File: config.mk
export PLATFORM = asap7
export DESIGN_NAME = inta_sequencer
export DESIGN_NICKNAME = d
export VERILOG_FILES = /design/src/rtl/inta_sequencer.sv
export SDC_FILE = /design/constraint.sdc
export NUM_CORES = 1
export LEC_CHECK = 0
export BUFFER_PORTS_ARGS = -buffer_cell BUFx2_ASAP7_75t_R
export CAP_MARGIN = 10
export CORE_MARGIN = 1
export CORE_UTILIZATION = 57
export CORNER = TC
export DETAILED_ROUTE_END_ITERATION = 7
export PLACE_DENSITY = 0.87
export SETUP_SLACK_MARGIN = 5.0
export SYNTH_ARGS = -nofsm -noshare
export SYNTH_HDL_FRONTEND = slang
export SYNTH_SLANG_ARGS = --single-unit
File: constraint.sdc
# times in ps, capacitances in fF
create_clock -name clk -period 765 [get_ports clk]
set_clock_uncertainty 20 [all_clocks]
set_input_delay 114.75 -clock clk [delete_from_list [all_inputs] [get_ports clk]]
set_output_delay 114.75 -clock clk [all_outputs]
set_load 5 [all_outputs]
File: src/rtl/inta_sequencer.sv
// ---------------------------------------------------------------------------
// inta_sequencer
//
// Interrupt controller core between the IRR/IMR registers and the data bus
// buffer. It picks the highest-priority pending request (IR0 highest) that is
// not masked and not blocked by a higher-or-equal level already in service,
// raises INT, and runs the two-pulse 8086 INTA handshake:
//   1st INTA fall : latch winner, set ISR bit, pulse clear_IRR for one cycle
//   2nd INTA fall : drive {vector_Base, idx} on data_Out with data_Out_En
//   INTA rise     : release the bus (optionally auto-EOI) and return to IDLE
// EOI commands (specific / non-specific) clear ISR bits at any time.
//
// Parameters:
//   AEOI           - 1: clear the ISR bit automatically at the end of the
//                    second INTA pulse
// Ports:
//   clk            - system clock
//   rst_n          - asynchronous active-low reset
//   IRR_Output     - pending requests, bit i = IRi
//   interrupt_Mask - IMR, 1 = IRi masked
//   vector_Base    - vector bits T7..T3
//   inta_n         - CPU interrupt acknowledge (active low, synchronous)
//   eoi_Valid      - one-cycle EOI command strobe
//   eoi_Specific   - 1 = specific EOI, 0 = non-specific EOI
//   eoi_Level      - IR level targeted by a specific EOI
//   INT            - interrupt request to the CPU
//   clear_IRR      - one-hot, one-cycle clear of the acknowledged IRR bit
//   ISR_Output     - in-service register
//   data_Out       - vector byte
//   data_Out_En    - data bus drive enable
// ---------------------------------------------------------------------------
module inta_sequencer #(
    parameter bit AEOI = 1'b0
) (
    input  logic       clk,
    input  logic       rst_n,
    input  logic [7:0] IRR_Output,
    input  logic [7:0] interrupt_Mask,
    input  logic [4:0] vector_Base,
    input  logic       inta_n,
    input  logic       eoi_Valid,
    input  logic       eoi_Specific,
    input  logic [2:0] eoi_Level,
    output logic       INT,
    output logic [7:0] clear_IRR,
    output logic [7:0] ISR_Output,
    output logic [7:0] data_Out,
    output logic       data_Out_En
);

    typedef enum logic [1:0] {
        IDLE,
        PENDING,
        ACK1,
        ACK2
    } state_t;

    state_t     state_q, state_d;
    logic       int_q, int_d;
    logic [7:0] clear_irr_q, clear_irr_d;
    logic [7:0] isr_q, isr_d;
    logic [7:0] data_out_q, data_out_d;
    logic       data_out_en_q, data_out_en_d;
    logic [2:0] idx_q, idx_d;
    logic       spurious_q, spurious_d;
    logic       inta_prev_q;

    logic       fall, rise;
    logic [7:0] cand, qual;
    logic       blocked;
    logic       win_valid;
    logic [2:0] win_idx;
    logic [7:0] eoi_clear, aeoi_clear, set_mask;

    assign fall = inta_prev_q & ~inta_n;
    assign rise = ~inta_prev_q & inta_n;

    // Priority resolution: a candidate only qualifies while no ISR bit at
    // its own or a higher-priority (lower) index is set.
    always_comb begin
        // NOTE: every variable gets a default before any branch so no latch is inferred.
        cand      = IRR_Output & ~interrupt_Mask;
        qual      = 8'h00;
        blocked   = 1'b0;
        win_valid = 1'b0;
        win_idx   = 3'd7;
        for (int i = 0; i < 8; i++) begin
            blocked = blocked | isr_q[i];
            qual[i] = cand[i] & ~blocked;
        end
        for (int i = 7; i >= 0; i--) begin
            if (qual[i]) begin
                win_valid = 1'b1;
                win_idx   = 3'(i);
            end
        end
    end

    // EOI target: lowest set ISR bit (isolated with x & -x) or the named level.
    always_comb begin
        eoi_clear = 8'h00;
        if (eoi_Valid) begin
            if (eoi_Specific) eoi_clear = 8'b1 << eoi_Level;
            else              eoi_clear = isr_q & (~isr_q + 8'd1);
        end
    end

    always_comb begin
        state_d       = state_q;
        int_d         = int_q;
        clear_irr_d   = 8'h00;      // pulse output: only ever high for one cycle
        data_out_d    = data_out_q;
        data_out_en_d = data_out_en_q;
        idx_d         = idx_q;
        spurious_d    = spurious_q;
        set_mask      = 8'h00;
        aeoi_clear    = 8'h00;

        unique case (state_q)
            IDLE: begin
                if (win_valid) begin
                    int_d   = 1'b1;
                    state_d = PENDING;
                end
            end
            PENDING: begin
                // INT stays asserted here even if the request goes away; the
                // CPU is already committed to acknowledging it.
                if (fall) begin
                    int_d      = 1'b0;
                    idx_d      = win_idx;
                    spurious_d = ~win_valid;
                    if (win_valid) begin
                        set_mask    = 8'b1 << win_idx;
                        clear_irr_d = 8'b1 << win_idx;
                    end
                    state_d = ACK1;
                end
            end
            ACK1: begin
                if (fall) begin
                    data_out_d    = {vector_Base, idx_q};
                    data_out_en_d = 1'b1;
                    state_d       = ACK2;
                end
            end
            ACK2: begin
                if (rise) begin
                    data_out_d    = 8'h00;
                    data_out_en_d = 1'b0;
                    if (AEOI && !spurious_q) aeoi_clear = 8'b1 << idx_q;
                    state_d = IDLE;
                end
            end
            default: state_d = IDLE;
        endcase

        // A set in the same cycle as a clear of the same bit wins.
        isr_d = (isr_q & ~(eoi_clear | aeoi_clear)) | set_mask;
    end

    // NOTE: the ISR and all handshake state are reset so an interrupted sequence is fully abandoned.
    always_ff @(posedge clk or negedge rst_n) begin
        if (!rst_n) begin
            state_q       <= IDLE;
            int_q         <= 1'b0;
            clear_irr_q   <= 8'h00;
            isr_q         <= 8'h00;
            data_out_q    <= 8'h00;
            data_out_en_q <= 1'b0;
            idx_q         <= 3'd0;
            spurious_q    <= 1'b0;
            inta_prev_q   <= 1'b1;
        end else begin
            // NOTE: non-blocking assignments so every flop samples pre-edge values.
            state_q       <= state_d;
            int_q         <= int_d;
            clear_irr_q   <= clear_irr_d;
            isr_q         <= isr_d;
            data_out_q    <= data_out_d;
            data_out_en_q <= data_out_en_d;
            idx_q         <= idx_d;
            spurious_q    <= spurious_d;
            inta_prev_q   <= inta_n;
        end
    end

    assign INT         = int_q;
    assign clear_IRR   = clear_irr_q;
    assign ISR_Output  = isr_q;
    assign data_Out    = data_out_q;
    assign data_Out_En = data_out_en_q;

endmodule

==> results of run 1 <==
==> stage by stage <==
step	setup WS, ps	total power, mW	cell area, sq um
floorplan	438.4	0.1354	25.85
detailed placement	419.2	0.1546	30.76
finish	442.3	0.1836	31.48
CTS	441.2	0.1842	31.48
global placement	421.7	0.1536	30.76
global route	436.3	0.1902	31.48
==> cell type report <==
| type | instances | area, sq um | share of cell area [%] |
|---|---|---|---|
| Clock buffer | 7 | 0.6415 | 2.038 |
| Clock inverter | 1 | 0.07290 | 0.2316 |
| Inverter | 44 | 1.939 | 6.160 |
| Multi-Input combinational cell | 93 | 10.02 | 31.82 |
| Sequential cell | 32 | 12.13 | 38.54 |
| Tap cell | 46 | 1.341 | 4.261 |
| Tie cell | 32 | 1.400 | 4.447 |
| Timing Repair Buffer | 54 | 3.937 | 12.51 |
==> power breakdown <==
| part | switching, mW | internal [mW] | leakage, nW |
|---|---|---|---|
| Clock | 0.0165 | 0.0139 | 0.793 |
| Combinational | 0.0514 | 0.0353 | 14.8 |
| Sequential | 0.0118 | 0.0546 | 4.91 |
| Total | 0.0798 | 0.104 | 20.5 |
==> layer usage <==
metal  track usage, %  vias up  routed length [microns]
M4              2.740       40                       57
M6                  0        0                        0
M3              16.33      165                      231
M2              18.41      981                      164
M7                  0        -                        0
M5              4.124        0                       31
M1                  -      744                        -
==> cell usage in the layout, fill, tap and decap left out, types with 3 or more instances in the layout <==
cell type	n
AND3x1	7
AOI21x1	8
TIEHIx1	32
BUFx2	60
NOR2x1	6
AND3x2	4
DFFASRHQNx1	32
AND2x2	5
AO21x1	11
AO22x1	5
AO32x2	4
NAND2x1	7
OAI22x1	4
AO32x1	13
INVx1	43
OR3x1	3
==> sequential cells by signal, summed over array words and instances, names as in the netlist <==
register	count
ISR_Output	8
clear_IRR	8
data_Out	8
idx_q	3
state_q	2
INT	1
data_Out_En	1
inta_prev_q	1
==> cell families after synthesis <==
family	Yosys count	synth area share [%]
and+or+nand+nor	41	16.07
AOI/OAI and AO/OA	51	24.29
buffers and inverters	48	9.405
other	1	0.1786
adders and majority gates	1	0.5357
DFF	32	49.52
==> worst min path at each step <==
stage,end,slack [ps]
CTS,data_Out[0],37
finish,data_Out[2],37
global route,data_Out[0],39
floorplan,data_Out[0],36
detailed placement,data_Out[0],38
global placement,data_Out[2],37
==> results.ini, run 1 <==
[status]
status = completed

[setup_path]
critPathMaxStageDelay_ps = 87
critical_path_class = reg2reg
cp_num_cells = 5
cp_max_fo = 8
cp_cell_sequence = AND4x2, AO33x2, OR4x2, NOR2x2, AO32x2
worst_path_max_delay_cell = DFFASRHQNx1
cp_num_buf_inv = 0
r2r-end = ISR_Output[7]
endpoint_kind = flop
rrSetupSlack_ps = 442
reg2reg_depth = 5
crit_path_end = ISR_Output[7]
cp-startpoint = ISR_Output[0]
cp-start-kind = flop
critPathTopFamily = simple AND/OR/NAND/NOR gates
worst-endpoint-arrival_ps = 336
required_ps = 779
r2r-start = ISR_Output[0]

[synthesis]
yosys-top-cells-area = DFFASRHQNx1, INVx1, AO32x1, AO21x1, AOI21x1
synth_seq_cells = 32
synth_top_area_share_pct = 49.52
yosysMostFrequentCell = INVx1
synth_top_area_cell = DFFASRHQNx1
yosys_warnings = 1
synth_area_sq_um = 24.49
async_flop_share_pct = 100.0
synth-seq-area-share_pct = 49.52
synthFlopType = DFFASRHQNx1
syn-instance-count = 174
synth_area_per_cell_sq_um = 0.1408
synth.distinct_cells = 32
ys_top_cells_by_count = INVx1, DFFASRHQNx1, AO32x1

[clocking]
cts_hold_buf = 0
clk_path_buf_depth = 2
cts_setup_buffers = 0
cts_made_buffers = 5
clock_latency_ps = 51
cts_resized = 0
htree_levels = 2
clock_sinks = 32
cts_tree = done
clk_pin_slew_ps = 30
cts_root_buffer = BUFx2

[route]
wl_per_cell_microns = 1.566
drt_iter0_drc = 22
antenna_left = 0
drc = 0
wl_microns = 484
dr_total_vias = 1930
drt-pass1-iter-count = 3
viasPerCell = 6.246

[floorplanning]
die_h_microns = 8.555
die_w_microns = 8.555
core_sq_um = 40.24
dieArea_sq_um = 73.19
initial_core_util_pct = 60.87
io_pins = 55
rows = 23

[finish]
area_growth_syn_to_layout_pct = 28.51
fillCellCount = 229
layout.cells.non_filler = 309
layout-drive-gt1-share_pct = 32.70
antenna_cells = 0
finalNetCount = 291
utilization_pct = 78.22

[power_and_ir_drop]
ir_worst_vdd_v = 0.002289
p_leak_nw = 20.49
cellPowerDensity_mw_per_mm2 = 5832

[global_routing]
grt_pass1_wl_microns = 812
grt_pass1_vias = 1842
grt_max_degree = 33
track_usage_pct = 8.456
grt_overflow = 0

[min_path]
hold-path-cell-count = 1
hold_start = data_Out[2]
min_path_type = reg2reg

[placed_design]
io_buffer_count = 54
gp_congestion = 0.5253
place_hpwl_microns = 398.7
place_inst = 301

[timing]
period_needed_ps = 322.7
setup_violations = 0
finalHoldViolCount = 0
slew_viol_final = 0
max_slew_margin_pct = 56.27
hold_slack_ps = 37.06
rsz0062_at_grt = false
tns_ps = 0
tightestPinTransition_ps = 139.9
finalCritPeriodShare_pct = 42.18
fmax_ghz = 3.099

[run]
cap_violations = 0

Note: power is estimated with default switching activity, not from simulation.
==> run 2, diff against run 1 <==
--- a/config.mk
+++ b/config.mk
@@ -5,13 +5,14 @@
 export SDC_FILE = /design/constraint.sdc
 export NUM_CORES = 1
 export LEC_CHECK = 0
+export ABC_AREA = 1
 export BUFFER_PORTS_ARGS = -buffer_cell BUFx2_ASAP7_75t_R
 export CAP_MARGIN = 10
 export CORE_MARGIN = 1
-export CORE_UTILIZATION = 57
+export CORE_UTILIZATION = 48
 export CORNER = TC
 export DETAILED_ROUTE_END_ITERATION = 7
-export PLACE_DENSITY = 0.87
+export PLACE_DENSITY = 0.77
 export SETUP_SLACK_MARGIN = 5.0
 export SYNTH_ARGS = -nofsm -noshare
 export SYNTH_HDL_FRONTEND = slang
==> constraint.sdc (replaced) <==
# times in ps, capacitances in fF
create_clock -name clk -period 290 [get_ports clk]
set_clock_uncertainty 20 [all_clocks]
set_input_delay 43.5 -clock clk [delete_from_list [all_inputs] [get_ports clk]]
set_output_delay 43.5 -clock clk [all_outputs]
set_load 5 [all_outputs]
==> run 2 against run 1 <==
The run now ends with negative setup slack unresolved. First-iteration DRC count increased by 68%. Register-to-register slack got worse by 450 ps. Critical path type unchanged. Cell area increased by 19%. Combinational power increased to 4.1 times the previous value. Power increased to 3.3 times the previous value. Largest power group unchanged.
==> results.ini, run 2 <==
[synthesis]
synth-seq-area-share_pct = 45.81  ; -3.7 points
synth_top_area_share_pct = 45.81  ; -3.7 points
synth.distinct_cells = 23  ; -28%
synthFlopType = DFFASRHQNx1
syn-instance-count = 203  ; +17%
yosysMostFrequentCell = INVx1
ys_top_cells_by_count = INVx1, DFFASRHQNx1, NOR2x1
yosys_warnings = 1  ; unchanged
yosys-top-cells-area = DFFASRHQNx1, INVx1, NOR2x1, OAI21x1, AO21x1
async_flop_share_pct = 100.0  ; unchanged
synth_area_per_cell_sq_um = 0.1304  ; -7.3%
synth_area_sq_um = 26.48  ; +8.1%
synth_top_area_cell = DFFASRHQNx1
synth_seq_cells = 32  ; unchanged

[setup_path]
worst-endpoint-arrival_ps = 314  ; -23 ps
critical_path_class = reg2reg
endpoint_kind = flop
cp-start-kind = flop
cp_max_fo = 5  ; -3
required_ps = 301  ; -477 ps

[clocking]
clock_latency_ps = 50  ; about the same
cts_tree = done
clk_path_buf_depth = 2  ; unchanged
htree_levels = 2  ; unchanged
clk_pin_slew_ps = 30  ; about the same
clock_sinks = 32  ; unchanged
cts_root_buffer = BUFx2
cts_made_buffers = 5  ; unchanged

[finish]
area_growth_syn_to_layout_pct = 41.14
antenna_cells = 0  ; unchanged
finalNetCount = 359  ; +23%
layout.cells.non_filler = 384  ; +24%
final_cell_mix = BUFx2, INVx1, DFFASRHQNx1, TIEHIx1
layout-drive-gt1-share_pct = 35.76  ; +3.1 points
utilization_pct = 69.29  ; -8.9 points
layout_commonest_cell = BUFx2

[placed_design]
place_inst = 363  ; +21%
io_buffer_count = 54  ; unchanged
place_hpwl_microns = 419.5  ; +5.2%
gp_congestion = 0.5193  ; -1.1%

[floorplanning]
die_h_microns = 9.427  ; +10%
dieArea_sq_um = 88.87  ; +21%
initial_core_util_pct = 49.09  ; -12 points
rows = 27  ; +17%
core_sq_um = 53.93  ; +34%
io_pins = 55  ; unchanged
die_w_microns = 9.427  ; +10%

[route]
drc = 0  ; unchanged
drt_iter0_drc = 37  ; +68%
dr_total_vias = 2126  ; +10%
viasPerCell = 5.536  ; -11%
antenna_left = 0  ; unchanged
wl_microns = 521  ; +7.6%
wl_per_cell_microns = 1.357  ; -13%
drt-pass1-iter-count = 2  ; -1

[timing]
max_slew_margin_pct = 72.64  ; +16 points
period_needed_ps = 302.3  ; -20.34 ps
setup_violations = 17  ; +17
finalCritPeriodShare_pct = 104.3  ; +62 points
finalHoldViolCount = 0  ; unchanged
fmax_ghz = 3.308  ; +6.7%
tightestPinTransition_ps = 87.56  ; -52.37 ps
setup_ws_ps = -12.33  ; -454.7 ps
slew_viol_final = 0  ; unchanged
rsz0062_at_grt = true

[power_and_ir_drop]
internal-power_mw = 0.3339  ; +220%
ir_worst_vdd_v = 0.003266  ; +43%
combPwrFrac_pct = 58.6  ; +11 points
power_frac_clock_pct = 13.8  ; -2.8 points
cellPowerDensity_mw_per_mm2 = 16090  ; +180%
p_sw_mw = 0.2675  ; +240%
p_seq_share_pct = 27.6  ; -8.6 points
p_leak_nw = 27.33  ; +33%
swShare_pct = 44.48  ; +1.0 points

[global_routing]
grt_pass1_vias = 2049  ; +11%
track_usage_pct = 7.887  ; -0.57 points
grt_max_degree = 20  ; -39%
grt_pass1_wl_microns = 886  ; +9.1%
grt_overflow = 0  ; unchanged

[min_path]
min_path_type = in2reg

[status]
status = finished, violations left
violations = negative setup slack

[run]
cap_violations = 0  ; unchanged

[run 2: timing repair]
action | in CTS | in global routing
setup endpoints to repair | 17 | 19
resized for setup | 3 | 1
gates cloned | 0 | 0
pin swaps | 4 | 5
hold buffers | 11 | 0
endpoints found under the hold margin | 26 | 0
setup buffers | 3 | 0
[run 2: layer usage]
metal	wire length [microns]	GRT usage, %	up-vias
M5	35	3.797	0
M1	-	-	853
M6	0	0	0
M2	184	16.92	1098
M4	60	2.981	39
M3	241	15.05	136
M7	0	0	-
[run 2: worst paths after layout]
path | start | depth (start not counted) | endpoint | slack (ps)
setup / recovery | ISR_Output[1] | 8 | ISR_Output[2] | -12
hold / removal | vector_Base[3] | 3 | data_Out[6] | 6
setup reg to reg | ISR_Output[1] | 8 | ISR_Output[2] | -12
hold reg to reg | INT | 1 | INT | 37
max in group asynchronous | rst_n | 5 | state_q[1] | 168
min in group asynchronous | rst_n | 4 | inta_prev_q | 12
[run 2: logic make-up after synthesis]
family	count (synthesis)	share of synthesized area [%]
xor+xnor	1	0.6057
compound gates	50	20.70
other cells	1	0.1652
simple gates	62	23.07
buf+inv	57	9.637
flops	32	45.81
[run 2: cell type report]
cell class	instances	area, sq um
Sequential cell	32	12.13
Tap cell	54	1.575
Inverter	56	2.522
Multi-Input combinational cell	113	11.98
Fill cell	301	16.56
Tie cell	32	1.400
Clock buffer	7	0.7144
Timing Repair Buffer	90	7.042
[run 2: per-stage QoR]
step	worst slack (ps)	setup TNS, ps	power (mW)	hold slack [ps]	area [sq um]
floorplan	-14.83	-208.2	0.4130	-3.168	27.96
global placement	-14.35	-153.1	0.5115	33.83	35.39
detailed placement	-16.76	-197.8	0.5139	33.97	35.39
CTS	-10.59	-118.4	0.6013	4.231	37.31
global route	-21.24	-298.5	0.6241	3.445	37.37
finish	-12.33	-146.0	0.6014	5.770	37.37
[run 2: worst max-delay path, stage by stage (launching register included)]
cell	delay, ps
DFFASRHQNx1	73
NAND2x2	31
NOR2x2	22
NAND2x1	19
NOR2x1	18
NOR2x1	19
OA21x2	36
NAND2x1	25
OAI21x1	17
[run 2: power by group through the flow]
stage / sequential [mW] / clock, mW / combinational [mW]
2_1_floorplan: 0.169 / 0 / 0.244
3_3_place_gp: 0.169 / 0 / 0.342
3_5_place_dp: 0.170 / 0 / 0.344
4_1_cts: 0.166 / 0.0828 / 0.352
5_1_grt: 0.168 / 0.0865 / 0.370
6_report: 0.166 / 0.0830 / 0.353
